==> src/rtl/apb_fifo_wr_if.sv <==
// APB slave bus bundle for the apb_fifo_wr push port.
interface apb_fifo_wr_if #(
  parameter int DATA_W = 32
) ();
  logic              psel;
  logic              penable;
  logic              pwrite;
  logic [3:0]        paddr;
  logic [DATA_W-1:0] pwdata;
  logic [DATA_W-1:0] prdata;
  logic              pready;
  logic              pslverr;

  modport master (
    output psel, penable, pwrite, paddr, pwdata,
    input  prdata, pready, pslverr
  );

  modport slave (
    input  psel, penable, pwrite, paddr, pwdata,
    output prdata, pready, pslverr
  );
endinterface

==> src/rtl/apb_fifo_wr.sv <==
// APB-written FIFO: pushes via DATA register, status/flush via registers,
// drains through a pop strobe against an external combinational-read memory.
module apb_fifo_wr #(
  parameter int DATA_W = 32,
  parameter int ADDR_W = 8
) (
  input  logic              clk,
  input  logic              rst,
  apb_fifo_wr_if.slave      apb,
  output logic [ADDR_W-1:0] mem_wa,
  output logic [DATA_W-1:0] mem_wd,
  output logic              mem_we,
  output logic [ADDR_W-1:0] mem_ra,
  input  logic [DATA_W-1:0] mem_rd,
  output logic              pop_valid,
  output logic [DATA_W-1:0] pop_data,
  input  logic              pop
);

  localparam logic [1:0] ST_IDLE   = 2'd0;
  localparam logic [1:0] ST_SETUP  = 2'd1;
  localparam logic [1:0] ST_ACCESS = 2'd2;

  localparam logic [1:0] REG_DATA   = 2'd0;
  localparam logic [1:0] REG_STATUS = 2'd1;
  localparam logic [1:0] REG_CTRL   = 2'd2;
  localparam logic [1:0] REG_RSVD   = 2'd3;

  logic [1:0]      state_q, state_d;
  logic [ADDR_W:0] wptr_q, wptr_d;
  logic [ADDR_W:0] rptr_q, rptr_d;
  logic [ADDR_W:0] count;
  logic [1:0]      reg_sel;
  logic            empty, full;
  logic            access, push, pop_fire, flush;
  logic            unused_addr_bits;

  assign reg_sel          = apb.paddr[3:2];
  assign unused_addr_bits = ^apb.paddr[1:0];

  assign count = wptr_q - rptr_q;
  assign empty = (wptr_q == rptr_q);
  assign full  = (wptr_q[ADDR_W-1:0] == rptr_q[ADDR_W-1:0]) &&
                 (wptr_q[ADDR_W] != rptr_q[ADDR_W]);

  // Side effects fire only in the access phase while the master still selects us.
  assign access   = (state_q == ST_ACCESS) && apb.psel;
  assign push     = access && apb.pwrite && (reg_sel == REG_DATA) && !full;
  assign flush    = access && apb.pwrite && (reg_sel == REG_CTRL) && apb.pwdata[0];
  assign pop_fire = pop && !empty;

  always_comb begin
    state_d = state_q;
    case (state_q)
      ST_IDLE:   if (apb.psel && !apb.penable) state_d = ST_SETUP;
      ST_SETUP:  state_d = apb.psel ? ST_ACCESS : ST_IDLE;
      ST_ACCESS: state_d = (apb.psel && !apb.penable) ? ST_SETUP : ST_IDLE;
      default:   state_d = ST_IDLE;
    endcase
  end

  always_comb begin
    wptr_d = wptr_q;
    rptr_d = rptr_q;
    if (flush) begin
      wptr_d = '0;
      rptr_d = '0;
    end else begin
      if (push)     wptr_d = wptr_q + 1'b1;
      if (pop_fire) rptr_d = rptr_q + 1'b1;
    end
  end

  always_ff @(posedge clk or posedge rst) begin
    if (rst) begin
      state_q <= ST_IDLE;
      wptr_q  <= '0;
      rptr_q  <= '0;
    end else begin
      state_q <= state_d;
      wptr_q  <= wptr_d;
      rptr_q  <= rptr_d;
    end
  end

  assign apb.pready = (state_q == ST_ACCESS);

  always_comb begin
    apb.prdata  = '0;
    apb.pslverr = 1'b0;
    if (apb.pready) begin
      case (reg_sel)
        REG_DATA:   apb.pslverr = apb.pwrite && full;
        REG_STATUS: if (!apb.pwrite) begin
          apb.prdata[0]            = empty;
          apb.prdata[1]            = full;
          apb.prdata[8 +: ADDR_W+1] = count;
        end
        REG_RSVD:   apb.pslverr = 1'b1;
        default:    apb.pslverr = 1'b0;
      endcase
    end
  end

  assign mem_we    = push;
  assign mem_wa    = wptr_q[ADDR_W-1:0];
  assign mem_wd    = apb.pwdata;
  assign mem_ra    = rptr_q[ADDR_W-1:0];
  assign pop_valid = !empty;
  assign pop_data  = mem_rd;

endmodule

==> src/flat_wrapper.sv <==
// flat-port wrapper written by rule: the top's interface ports become plain ports
module apb_fifo_wr_flat 
#(
  parameter int DATA_W = 32,
  parameter int ADDR_W = 8
)
  (clk, rst, mem_wa, mem_wd, mem_we, mem_ra, mem_rd, pop_valid, pop_data, pop, apb_psel, apb_penable, apb_pwrite, apb_paddr, apb_pwdata, apb_prdata, apb_pready, apb_pslverr);
  apb_fifo_wr_if #(.DATA_W(DATA_W)) apb_i ();
  input  logic clk;
  input  logic rst;
  output logic [ADDR_W-1:0] mem_wa;
  output logic [DATA_W-1:0] mem_wd;
  output logic mem_we;
  output logic [ADDR_W-1:0] mem_ra;
  input  logic [DATA_W-1:0] mem_rd;
  output logic pop_valid;
  output logic [DATA_W-1:0] pop_data;
  input  logic pop;
  input wire logic [$bits(apb_i.psel)-1:0] apb_psel;
  input wire logic [$bits(apb_i.penable)-1:0] apb_penable;
  input wire logic [$bits(apb_i.pwrite)-1:0] apb_pwrite;
  input wire logic [$bits(apb_i.paddr)-1:0] apb_paddr;
  input wire logic [$bits(apb_i.pwdata)-1:0] apb_pwdata;
  output wire logic [$bits(apb_i.prdata)-1:0] apb_prdata;
  output wire logic [$bits(apb_i.pready)-1:0] apb_pready;
  output wire logic [$bits(apb_i.pslverr)-1:0] apb_pslverr;
  assign apb_i.psel = apb_psel;
  assign apb_i.penable = apb_penable;
  assign apb_i.pwrite = apb_pwrite;
  assign apb_i.paddr = apb_paddr;
  assign apb_i.pwdata = apb_pwdata;
  assign apb_prdata = apb_i.prdata;
  assign apb_pready = apb_i.pready;
  assign apb_pslverr = apb_i.pslverr;
  apb_fifo_wr #(.DATA_W(DATA_W), .ADDR_W(ADDR_W)) u_core (.clk(clk), .rst(rst), .apb(apb_i), .mem_wa(mem_wa), .mem_wd(mem_wd), .mem_we(mem_we), .mem_ra(mem_ra), .mem_rd(mem_rd), .pop_valid(pop_valid), .pop_data(pop_data), .pop(pop));
endmodule
==> config.mk <==
export PLATFORM = asap7
export DESIGN_NAME = apb_fifo_wr_flat
export DESIGN_NICKNAME = d
export VERILOG_FILES = /design/src/rtl/apb_fifo_wr_if.sv /design/src/rtl/apb_fifo_wr.sv /design/src/flat_wrapper.sv
export SDC_FILE = /design/constraint.sdc
export NUM_CORES = 1
export LEC_CHECK = 0
export BUFFER_PORTS_ARGS = -buffer_cell BUFx2_ASAP7_75t_R
export CAP_MARGIN = 20
export CORE_ASPECT_RATIO = 1.5
export CORE_MARGIN = 1
export CORE_UTILIZATION = 39
export CORNER = BC
export CTS_CLUSTER_SIZE = 12
export DETAILED_ROUTE_END_ITERATION = 6
export PLACE_DENSITY = 0.87
export SYNTH_ARGS = -nofsm -noshare
export SYNTH_HDL_FRONTEND = slang
export SYNTH_SLANG_ARGS = --single-unit
export TNS_END_PERCENT = 30
==> constraint.sdc <==
# times in ps, capacitances in fF
create_clock -name clk -period 223 [get_ports clk]
set_input_delay 33.45 -clock clk [delete_from_list [all_inputs] [get_ports clk]]
set_output_delay 33.45 -clock clk [all_outputs]
set_load 0.5 [all_outputs]
==> results of run 1 <==
Yosys cell counts (3+ instances only):
| cell type | instances | area (um2) |
|---|---|---|
| XOR2x2_ASAP7_75t_R | 4 | 0.642 |
| OR5x1_ASAP7_75t_R | 6 | 0.700 |
| OAI21x1_ASAP7_75t_R | 8 | 0.933 |
| AND3x1_ASAP7_75t_R | 9 | 0.787 |
| OR3x1_ASAP7_75t_R | 6 | 0.525 |
| INVx1_ASAP7_75t_R | 23 | 1.01 |
| XNOR2x2_ASAP7_75t_R | 13 | 2.08 |
| OA21x2_ASAP7_75t_R | 3 | 0.306 |
| NOR2x1_ASAP7_75t_R | 7 | 0.612 |
| OA211x2_ASAP7_75t_R | 4 | 0.467 |
| BUFx2_ASAP7_75t_R | 104 | 7.58 |
| AO21x1_ASAP7_75t_R | 5 | 0.437 |
| AND2x2_ASAP7_75t_R | 17 | 1.49 |
| AO22x1_ASAP7_75t_R | 3 | 0.394 |
| MAJx2_ASAP7_75t_R | 4 | 0.525 |
| NAND2x1_ASAP7_75t_R | 5 | 0.437 |
| BUFx3_ASAP7_75t_R | 7 | 0.612 |
| DFFASRHQNx1_ASAP7_75t_R | 20 | 7.58 |
| XNOR2x1_ASAP7_75t_R | 5 | 0.875 |
flip-flops by register name, indices dropped and copies added (netlist names):
register,flops
u_core.state_q,2
u_core.wptr_q,9
u_core.rptr_q,9
cells by family (layout without fill, tap and decap cells):
logic type      after synthesis  count (layout)  share of synthesized area (%)
simple gates                 59              59                           18.1
other cells                   2              41                          0.276
flops                        20              20                           23.9
buf+inv                     137             116                           29.9
xor+xnor                     23              23                           11.9
fa+ha+maj                     5               5                           2.30
compound gates               34              34                           13.6
worst min-delay path by stage:
| stage | slack [ps] | startpoint | endpoint | cells past startpoint |
|---|---|---|---|---|
| 4_1_cts | 6 | apb_psel | u_core.state_q[1] | 2 |
| 6_report | 5 | apb_psel | u_core.state_q[0] | 2 |
| 2_1_floorplan | 33 | apb_psel | u_core.state_q[0] | 1 |
| 3_3_place_gp | 41 | u_core.state_q[0] | u_core.state_q[0] | 1 |
| 5_1_grt | 5 | apb_psel | u_core.state_q[0] | 2 |
| 3_5_place_dp | 41 | u_core.state_q[0] | u_core.state_q[0] | 1 |
stage by stage:
| step | setup TNS [ps] | instances |
|---|---|---|
| 2_1_floorplan | -22.7 | 319 |
| 3_3_place_gp | -39.1 | 364 |
| 3_5_place_dp | -59.2 | 364 |
| 4_1_cts | -401 | 377 |
| 5_1_grt | -547 | 378 |
| 6_report | -449 | 378 |
area by class of cell:
cell class,count,area (um2),area share [%]
Multi-Input combinational cell,121,14.6,41.1
Timing Repair Buffer,88,7.60,21.4
Sequential cell,20,7.58,21.3
Tap cell,80,2.33,6.56
Tie cell,41,1.79,5.04
Inverter,24,1.17,3.28
Clock buffer,4,0.481,1.35
timing repair:
action                     CTS  global route
hold buffers                 0             0
setup endpoints to repair   21            24
resized for setup           19             2
pin swaps                   21             6
setup buffers               10             2
worst max-delay path: cells and delay by family, from the launching register on:
family,cells,cell delay [ps]
flops,1,50
simple gates,3,49
buf+inv,2,22
compound gates,1,26
fa+ha+maj,3,62
report_power, final:
group	internal, mW	switching (mW)	leakage [nW]
Combinational	0.329	0.238	19.5
Clock	0.0525	0.0453	0.381
Sequential	0.162	0.0336	2.31
Total	0.543	0.316	22.2
routing by layer:
layer | track usage [%] | routed length, um | up-vias
M1 | - | - | 786
M2 | 10.6 | 180 | 1133
M3 | 15.2 | 355 | 154
M4 | 2.31 | 68 | 139
M5 | 2.53 | 40 | 12
M6 | 0.313 | 1 | 0
M7 | 0 | 0 | -
==> summary by stage, run 1 <==
Clock tree
The number of CTS-inserted buffers is 3. The later-pin clock latency in the skew report is 40 ps. The clock passes through at most 2 buffers. Counting every sink on the clock net gives 20.

The maximum level of the CTS H-tree is 1. The tree is rooted in a BUFx4_ASAP7_75t_R. The TritonCTS clock tree is built.

Clock-pin slew was measured on the worst setup and hold paths at 17 ps.

Worst setup path
The data required time at the worst endpoint is 190 ps. The startpoint identified for the worst register-to-register timing path is u_core.rptr_q[1]. In this design, the stage delay of the slowest critical-path cell is 50 ps. The slowest stage of the critical path is the DFFASRHQNx1_ASAP7_75t_R cell.

The setup check on the worst reg-to-reg path leaves a slack of -11 ps. The most repeated library cell on the critical path is MAJx2_ASAP7_75t_R. The maximum fanout count along the critical path is 3.

The endpoint type of the worst setup path is an output port. Measured in cells, the most critical reg-to-reg path has a length of 9. The destination of the critical timing path is apb_prdata[16]. The endpoint identified for the worst register-to-register timing path is u_core.rptr_q[8]. Traced cell by cell, the critical path runs through INVx3 > AND2x4 > FAx1 > MAJx2 > MAJx2 > AO32x1 > OR3x1 > AND3x1 > BUFx3. Data on the critical path arrives at its endpoint at 249 ps. The setup path with the least slack is of type register to output port. The nature of the critical path startpoint is a register. The launch point of the critical path is u_core.rptr_q[0].

Power
The overall power of the completed layout is 0.860 mW. Across the VDD grid, the largest voltage drop is 0.00472 V. The leakage power summed over all cells is 22.2 nW. The areal power density over the cells is 24200 nW/um2.

Final layout
Counting the fill cells in the layout gives 367. The area growth from synthesis to final layout is 12.2%. In the final layout, the share of cells above drive strength 1 is 51.7%. The cell area after layout is 35.6 um2.

The final core utilization is 45.2%. The top cell types in the final layout, fill and taps aside, are BUFx3_ASAP7_75t_R (51), BUFx2_ASAP7_75t_R (31), TIELOx1_ASAP7_75t_R (21). The final net count is 374. The number of diodes is 0. The library cell used most frequently in the layout, excluding fill and tap cells, is BUFx3_ASAP7_75t_R.

GRT
The first global-routing pass estimated 986 um of wire. The number of global-route vias before repair is 2141. The global-route usage over all layers is 6.39%.

Entering global routing, the biggest net connects 21 pins. For this run the aggregate overflow at the end of global routing stands at 0.

Floorplan
The floorplan step defined a die boundary enclosing 122 um2. From left edge to right edge, the die measures 9.36 um. The standard cell core area is 78.7 um2. The total number of placement rows is 40. 190 I/O pins were placed.

Once the floorplan was initialized, standard cells occupied 40.3% of the core. The die height is 13.0 um.

STA
The post-layout worst setup margin is -59.5 ps. The final hold slack is 5.35 ps. Setup repair after global routing could not meet its margin everywhere.

Across the routed clock network, the largest skew measured is 2.91 ps. The number of hold-slack violations in the final timing report is 0. Measured against its own limit, the worst slew margin works out to 59.4%. The measured slew at the worst slew-check pin is 130 ps. The maximum achievable frequency is 3540 MHz. Setup violations remaining at the end of the flow were counted as 22. After layout, the worst path uses 127% of the clock period. The worst path in the final design needs a cycle of 283 ps, including I/O delays and setup.

The max-slew violation count came to 0.

Run
The tool flagged a number of max-cap violations equal to 0.

Synthesis
The number of different library cells used by synthesis comes to 39. After synthesis, the share of flip-flops with an asynchronous set or reset is 100%. Of the synthesized area, sequential elements account for 23.9%. After synthesis the cells add up to 31.7 um2. In this run the mean area of a mapped cell was 0.113 um2. In the synthesized netlist, the number of instances is 280.

For this run, the number of Yosys warnings is 1. The most used flip-flop cell after synthesis is DFFASRHQNx1_ASAP7_75t_R. The synthesis-stage register bit count is 20.

Routing
The first routing iteration left 28 violations. The total iterations of the first detailed-routing run is 2. Detailed routing inserted a total of 2224 vias. In the routed design, unresolved DRC markers number 0. The via count normalized by instance count is 5.88.

The average wire length per cell after detail routing is 1.71 um. The total detailed-routing wirelength is 646 um. The count of antenna-violating nets left after detailed routing is 0.

Run status
The checks that failed: negative setup slack. The flow ran to the end, but the final reports show violations.

Worst hold path
The worst hold path class is primary input to register.

Placement
The worst slack at placement is -18.0 ps. Detailed placement ended at an HPWL of 525 um. Once placement finished, the instance area stood at 33.8 um2. The global placement routability congestion is 0.564. The number of port buffers is 40.
(Power assumes the default switching activity.)
==> inputs of run 2 (changes only) <==
--- a/config.mk
+++ b/config.mk
@@ -5,15 +5,15 @@
 export SDC_FILE = /design/constraint.sdc
 export NUM_CORES = 1
 export LEC_CHECK = 0
-export BUFFER_PORTS_ARGS = -buffer_cell BUFx2_ASAP7_75t_R
+export BUFFER_PORTS_ARGS = -buffer_cell BUFx4_ASAP7_75t_R
 export CAP_MARGIN = 20
 export CORE_ASPECT_RATIO = 1.5
 export CORE_MARGIN = 1
-export CORE_UTILIZATION = 39
+export CORE_UTILIZATION = 46
 export CORNER = BC
 export CTS_CLUSTER_SIZE = 12
 export DETAILED_ROUTE_END_ITERATION = 6
-export PLACE_DENSITY = 0.87
+export PLACE_DENSITY = 0.95
 export SYNTH_ARGS = -nofsm -noshare
 export SYNTH_HDL_FRONTEND = slang
 export SYNTH_SLANG_ARGS = --single-unit
==> constraint.sdc (replaced) <==
# times in ps, capacitances in fF
create_clock -name clk -period 360 [get_ports clk]
set_input_delay 54 -clock clk [delete_from_list [all_inputs] [get_ports clk]]
set_output_delay 54 -clock clk [all_outputs]
set_load 0.5 [all_outputs]
==> summary by stage, run 2 (synthesized netlist as in run 1, its figures left out) <==
Run status
Outcome: complete, no violations (was finished, violations left).

GRT
The first-pass GRT wire length is 886 um (was 986 um). The pin count of the biggest net entering global routing is 21 (unchanged). The number of global-route vias before repair is 1939 (was 2141). The total overflow reported by the global router is 0 (unchanged). The global-route usage over all layers is 6.37% (was 6.39%).

Clock tree
The worst-case clock buffer depth is 2 (unchanged). The total number of clock tree sinks is 20 (unchanged). The number of hold buffers added after CTS was 0 (unchanged). The post-cts resize count is 0 (was 19).

The clock root buffer is BUFx2_ASAP7_75t_R (was BUFx4_ASAP7_75t_R). The maximum level of the CTS H-tree was 1 (unchanged). The later-pin clock latency in the skew report is 35 ps (was 40 ps). The CTS clock-pin slew for the worst setup and hold paths is 25 ps (was 17 ps).

The number of CTS-inserted buffers is 3 (unchanged). The number of buffers added for setup after CTS was 0 (was 10). The TritonCTS clock tree is built (unchanged).

Floorplan
The total number of placement rows is 37 (was 40). The starting density of the core came to 47.0% (was 40.3%). The standard cell core area came to 67.4 um2 (was 78.7 um2).

The number of placed I/O pins is 190 (unchanged). The horizontal die dimension is 8.78 um (was 9.36 um). The floorplan die area is 107 um2 (was 122 um2).

The die height is 12.2 um (was 13.0 um).

Worst setup path
The family of cells with the greatest summed delay on the critical path is adder cells (unchanged). The data required time at the worst endpoint is 306 ps (was 190 ps). The longest individual stage delay on the worst path is 67 ps (was 50 ps). The data arrival time of the critical path is 293 ps (was 249 ps). The maximum fanout count along the critical path is 7 (was 3).

Ordered cell list for the critical path: INVx1 > AND2x2 > FAx1 > MAJx2 > MAJx2 > AO32x1 > OR3x1 > AND3x1 > BUFx4 (was INVx3 > AND2x4 > FAx1 > MAJx2 > MAJx2 > AO32x1 > OR3x1 > AND3x1 > BUFx3). The worst path buffer plus inverter count is 2 (unchanged). The nature of the critical path startpoint is a register (unchanged). The endpoint type of the worst setup path is an output port (unchanged). The register-to-register setup slack is 128 ps (was -11 ps). The start of the worst register-to-register path is u_core.rptr_q[0] (was u_core.rptr_q[1]). The launch point of the critical path is u_core.rptr_q[0] (unchanged).

The cell count of the worst reg-to-reg path is 6 (was 9). The class of the most critical setup path is register to output port (unchanged). The most repeated library cell on the critical path is MAJx2_ASAP7_75t_R (unchanged). The library cell contributing the largest single delay on the critical path is DFFASRHQNx1_ASAP7_75t_R (unchanged). The endpoint of the worst-slack reg-to-reg timing path is u_core.wptr_q[6] (was u_core.rptr_q[8]). The logic depth of the worst setup path including buffers came to 9 (unchanged).

The destination of the critical timing path is apb_prdata[16] (unchanged).

Worst hold path
The worst hold path class is primary input to register (unchanged). The origin of the worst min-delay path is apb_psel (unchanged).

Run
The max-cap check violation count is 0 (unchanged).

Final layout
The cell area after layout came to 31.6 um2 (was 35.6 um2). The final core utilization is 46.9% (was 45.2%). The area growth from synthesis to final layout came to -0.277% (was 12.2%). The commonest non-fill, non-tap cell in the layout is BUFx4_ASAP7_75t_R (was BUFx3_ASAP7_75t_R). The number of diodes is 0 (unchanged).

Top library cells by usage in the layout, fill and taps aside: BUFx4_ASAP7_75t_R (40), INVx1_ASAP7_75t_R (23), TIELOx1_ASAP7_75t_R (21) (was BUFx3_ASAP7_75t_R (51), BUFx2_ASAP7_75t_R (31), TIELOx1_ASAP7_75t_R (21)). The area occupied by multi-input gates was 14.6 um2 (about the same). The fraction of layout instances using a drive strength above 1 is 39.6% (was 51.7%). The register area is 7.58 um2 (unchanged). The filler cell count in the final layout is 331 (was 367). The final cell count without fillers is 324 (was 378). The final net count is 326 (was 374). Biggest regs: u_core.rptr_q (9), u_core.wptr_q (9), u_core.state_q (2) (unchanged).

Routing
The via count normalized by instance count is 6.20 (was 5.88). The number of DRC violations after detailed routing is 0 (unchanged). The routed length on M2 is 155 um (was 180 um).

The M4 routed wirelength is 73 um (was 68 um). The total detailed-routing wirelength is 563 um (was 646 um). The via count is 2009 (was 2224).

The count of antenna-violating nets left after detailed routing is 0 (unchanged). The wire length on M3 came to 282 um (was 355 um). The detailed router's first-iteration violation count is 23 (was 28). The total iterations of the first detailed-routing run came to 2 (unchanged). The average wire length per cell after detail routing was 1.74 um (was 1.71 um).

Placement
The detailed placement HPWL came to 466 um (was 525 um). The global placement routability congestion is 0.521 (was 0.564). The worst slack at placement is 54.6 ps (was -18.0 ps). The count of placed standard cells including taps is 320 (was 364). The number of port buffers is 40 (unchanged). The placed instance area was 31.2 um2 (was 33.8 um2).

STA
For this run, the top clock speed supported by timing is 2880 MHz. The final hold slack is 33.2 ps (was 5.35 ps). The final setup violation count is 0 (was 22). The setup total negative slack is 0 ps (was -449 ps). The max-slew violation count is 0 (unchanged). Dividing the final minimum period by the clock period gives 96.3%.

The final clock skew came to 3.14 ps (was 2.91 ps). The post-layout minimum cycle time is 347 ps. The worst-case headroom to the max-slew limit is 59.6% (was 59.4%).

The number of hold-slack violations in the final timing report came to 0 (unchanged). The measured slew at the worst slew-check pin is 129 ps (was 130 ps). The post-layout worst setup margin came to 13.4 ps (was -59.5 ps). RSZ-0062 raised after global routing: no (was yes).

Power
The sequential share of power is 32.1% (was 22.7%). The overall power of the completed layout is 0.449 mW (was 0.860 mW). The switching power summed over all nets is 0.173 mW (was 0.316 mW). The areal power density over the cells is 14200 nW/um2 (was 24200 nW/um2). The leakage power summed over all cells is 18.1 nW (was 22.2 nW). The internal power consumption is 0.276 mW (was 0.543 mW). The maximum ir drop on the vdd rail is 0.00266 V (was 0.00472 V).

The clock group share of total power is 11.2% (was 11.4%). The proportion of power drawn by combinational gates is 56.6% (was 65.9%). The switching share of total power is 38.5% (was 36.8%).
## run 2: cell type report
cell class              instances  share of cell area (%)
flip-flops and latches         20                    24.0
multi-input cells             121                    46.0
well taps                      74                    6.82
inverters                      24                    3.37
clock buffers                   4                    1.24
tie cells                      41                    5.67
repair buffers                 40                    12.9
## run 2: power groups by stage
| stage | Sequential, mW | Clock, mW | Combinational [mW] |
|---|---|---|---|
| after CTS | 0.145 | 0.0508 | 0.255 |
| after floorplan | 0.116 | 0 | 0.282 |
| final | 0.144 | 0.0504 | 0.254 |
| after detailed placement | 0.147 | 0 | 0.254 |
| after global routing | 0.147 | 0.0532 | 0.265 |
| after global placement | 0.146 | 0 | 0.250 |
## run 2: worst min path at each step
stage / to / cells after the start
final: u_core.state_q[0] / 2
after global routing: u_core.state_q[0] / 2
after CTS: u_core.state_q[0] / 2
after detailed placement: u_core.state_q[0] / 1
after global placement: u_core.state_q[0] / 1
after floorplan: u_core.state_q[0] / 1
## run 2: per-layer routing
layer	GRT usage [%]	up-vias	part of all wire [%]
M6	0.602	0	0.36
M5	4.14	18	8.9
M1	-	692	-
M2	10.8	1023	28
M7	0	-	0
M4	2.19	120	13
M3	13.7	156	50
## run 2: worst reg2reg max path: stages (launching register included)
cell and delay, ps:
DFFASRHQNx1_ASAP7_75t_R 67, XNOR2x1_ASAP7_75t_R 27, AND4x2_ASAP7_75t_R 37, AO31x2_ASAP7_75t_R 28, OR3x1_ASAP7_75t_R 25, XNOR2x2_ASAP7_75t_R 24, AND2x2_ASAP7_75t_R 14
==> inputs of run 3 (changes only) <==
--- a/config.mk
+++ b/config.mk
@@ -9,11 +9,11 @@
 export CAP_MARGIN = 20
 export CORE_ASPECT_RATIO = 1.5
 export CORE_MARGIN = 1
-export CORE_UTILIZATION = 46
+export CORE_UTILIZATION = 43
 export CORNER = BC
 export CTS_CLUSTER_SIZE = 12
 export DETAILED_ROUTE_END_ITERATION = 6
-export PLACE_DENSITY = 0.95
+export PLACE_DENSITY = 0.9
 export SYNTH_ARGS = -nofsm -noshare
 export SYNTH_HDL_FRONTEND = slang
 export SYNTH_SLANG_ARGS = --single-unit
==> constraint.sdc (replaced) <==
# times in ps, capacitances in fF
create_clock -name clk -period 320 [get_ports clk]
set_input_delay 48 -clock clk [delete_from_list [all_inputs] [get_ports clk]]
set_output_delay 48 -clock clk [all_outputs]
set_load 0.5 [all_outputs]
==> summary by stage, run 3 (synthesized netlist as in run 1, its figures left out) <==
Worst setup path
The maximum fanout count along the critical path is 4 (was 7). The launch point of the critical path is u_core.rptr_q[0] (unchanged). The start of the worst register-to-register path is u_core.rptr_q[2] (was u_core.rptr_q[0]). The cell count of the worst reg-to-reg path is 6 (unchanged). The data required time at the worst endpoint is 272 ps (was 306 ps). The data arrival time of the critical path is 262 ps (was 293 ps). The nature of the critical path startpoint is a register (unchanged).

The class of the most critical setup path is register to output port (unchanged). The endpoint type of the worst setup path is an output port (unchanged). The endpoint of the worst-slack reg-to-reg timing path is u_core.wptr_q[6] (unchanged). The register-to-register setup slack was 91 ps (was 128 ps).

GRT
The total overflow reported by the global router was 0 (unchanged). The first-pass GRT wire length is 840 um (was 886 um). The pin count of the biggest net entering global routing is 21 (unchanged). The number of global-route vias before repair was 1838 (was 1939). The global-route usage over all layers is 5.87% (was 6.37%).

Run status
Outcome: complete, no violations (unchanged).

Placement
The global placement routability congestion is 0.514 (was 0.521). The number of port buffers was 40 (unchanged). The detailed placement HPWL is 451 um (was 466 um).

Clock tree
The TritonCTS clock tree is built (unchanged). The maximum level of the CTS H-tree is 1 (unchanged). The clock root buffer is BUFx2_ASAP7_75t_R (unchanged). The worst-case clock buffer depth was 2 (unchanged).

The number of CTS-inserted buffers is 3 (unchanged). The total number of clock tree sinks is 20 (unchanged). The later-pin clock latency in the skew report is 36 ps (was 35 ps). The number of buffers added for setup after CTS was 0 (unchanged).

The CTS clock-pin slew for the worst setup and hold paths was 28 ps (was 25 ps).

Final layout
The fraction of layout instances using a drive strength above 1 is 40.7% (was 39.6%). The area growth from synthesis to final layout came to 0.458% (was -0.277%). The number of diodes is 0 (unchanged). The final net count is 329 (was 326). Biggest regs: u_core.rptr_q (9), u_core.wptr_q (9), u_core.state_q (2) (unchanged).

Top library cells by usage in the layout, fill and taps aside: BUFx4_ASAP7_75t_R (40), INVx1_ASAP7_75t_R (22), TIELOx1_ASAP7_75t_R (21) (was BUFx4_ASAP7_75t_R (40), INVx1_ASAP7_75t_R (23), TIELOx1_ASAP7_75t_R (21)). The commonest non-fill, non-tap cell in the layout is BUFx4_ASAP7_75t_R (unchanged).

STA
The final clock skew was 3.81 ps (was 3.14 ps). The maximum achievable frequency is 3220 MHz. The setup total negative slack is 0 ps (unchanged). After layout, the minimum clock period comes to 310 ps.

The final hold slack came to 26.6 ps (was 33.2 ps). The max-slew violation count was 0 (unchanged). The final setup violation count is 0 (unchanged). The number of hold-slack violations in the final timing report was 0 (unchanged). The measured slew at the worst slew-check pin was 124 ps (was 129 ps). The worst path uses 97.0% of the clock period.

RSZ-0062 raised after global routing: no (unchanged). The worst-case headroom to the max-slew limit came to 61.1% (was 59.6%).

Floorplan
The standard cell core area came to 71.5 um2 (was 67.4 um2). The total number of placement rows is 38 (was 37). The starting density of the core came to 44.4% (was 47.0%).

The number of placed I/O pins is 190 (unchanged). The die height is 12.5 um (was 12.2 um). The horizontal die dimension is 9.01 um (was 8.78 um). The floorplan die area came to 113 um2 (was 107 um2).

Routing
The total detailed-routing wirelength is 537 um (was 563 um). The wire length on M3 is 272 um (was 282 um). The via count normalized by instance count is 6.00 (was 6.20). The average wire length per cell after detail routing was 1.63 um (was 1.74 um). The total iterations of the first detailed-routing run is 4 (was 2). The M4 routed wirelength is 77 um (was 73 um). The count of antenna-violating nets left after detailed routing is 0 (unchanged). The via count is 1973 (was 2009). The routed length on M2 was 148 um (was 155 um). The detailed router's first-iteration violation count was 23 (unchanged). The number of DRC violations after detailed routing is 0 (unchanged).

Worst hold path
The origin of the worst min-delay path was apb_psel (unchanged). The number of cells on the worst hold path is 2 (unchanged). The worst hold path class is primary input to register (unchanged).

The end of the worst hold path is u_core.state_q[0] (unchanged).

Run
The max-cap check violation count is 0 (unchanged).

Power
The maximum ir drop on the vdd rail is 0.00314 V (was 0.00266 V). The leakage power summed over all cells is 18.2 nW (was 18.1 nW). The areal power density over the cells is 15600 nW/um2 (was 14200 nW/um2).
==> run 3: cell count changes in the layout (fill, tap and decap cells not counted), sizes merged <==
| cell | change |
|---|---|
| BUF | +2 |
| INV | +1 |
==> run 3: layout make-up <==
cell class	count	area, um2
Fill cell	381	39.6
Tie cell	41	1.79
Clock inverter	1	0.0729
Tap cell	76	2.22
Multi-Input combinational cell	121	14.6
Sequential cell	20	7.58
Inverter	24	1.08
Timing Repair Buffer	43	4.34
Clock buffer	3	0.219
==> run 3: stage by stage <==
stage                     util [%]  power, mW  cell area, um2  worst slack (ps)  cells
after floorplan                  -      0.448            33.4              63.6    319
after global placement        44.1      0.451            31.6              53.7    325
after detailed placement      44.1      0.455            31.6              51.6    325
after CTS                     44.6      0.500            31.8              8.31    329
after global routing          44.6      0.518            31.9              1.68    329
final                         44.6      0.498            31.9              9.74    329
==> run 3: timing repair <==
| item | in CTS | in global routing |
|---|---|---|
| gates resized for setup | 0 | 1 |
| hold buffers | 0 | 0 |
| hold endpoints to repair | 0 | 0 |
| setup endpoints to repair | 0 | 1 |
==> run 3: routing by layer <==
metal | vias to the layer above | GRT usage (%) | part of all wire, %
M2 | 992 | 10.7 | 28
M1 | 700 | - | -
M5 | 14 | 2.49 | 6.9
M3 | 162 | 12.3 | 51
M4 | 105 | 2.96 | 14
M6 | 0 | 0.410 | 0.37
M7 | - | 0 | 0
==> run 3: worst max-delay path by stage <==
| stage | end | slack [ps] | depth (start not counted) |
|---|---|---|---|
| finish | apb_prdata[16] | 10 | 9 |
| global route | apb_prdata[16] | 2 | 9 |
| CTS | apb_prdata[16] | 8 | 9 |
| detailed placement | apb_prdata[16] | 52 | 9 |
| global placement | apb_prdata[16] | 54 | 9 |
| floorplan | apb_prdata[16] | 64 | 9 |
==> run 3: report_power, final <==
group	internal [mW]	total [mW]	switching, mW
clock network	0.0145	0.0455	0.0309
logic	0.176	0.300	0.124
registers	0.113	0.153	0.0401
==> run 3: critical path: stages (launching register included) <==
cell and delay, ps:
DFFASRHQNx1_ASAP7_75t_R 49, INVx2_ASAP7_75t_R 11, AND2x2_ASAP7_75t_R 17, FAx1_ASAP7_75t_R 19, MAJx2_ASAP7_75t_R 27, MAJx2_ASAP7_75t_R 23
AO32x1_ASAP7_75t_R 27, OR3x1_ASAP7_75t_R 21, AND3x1_ASAP7_75t_R 13, BUFx4_ASAP7_75t_R 17
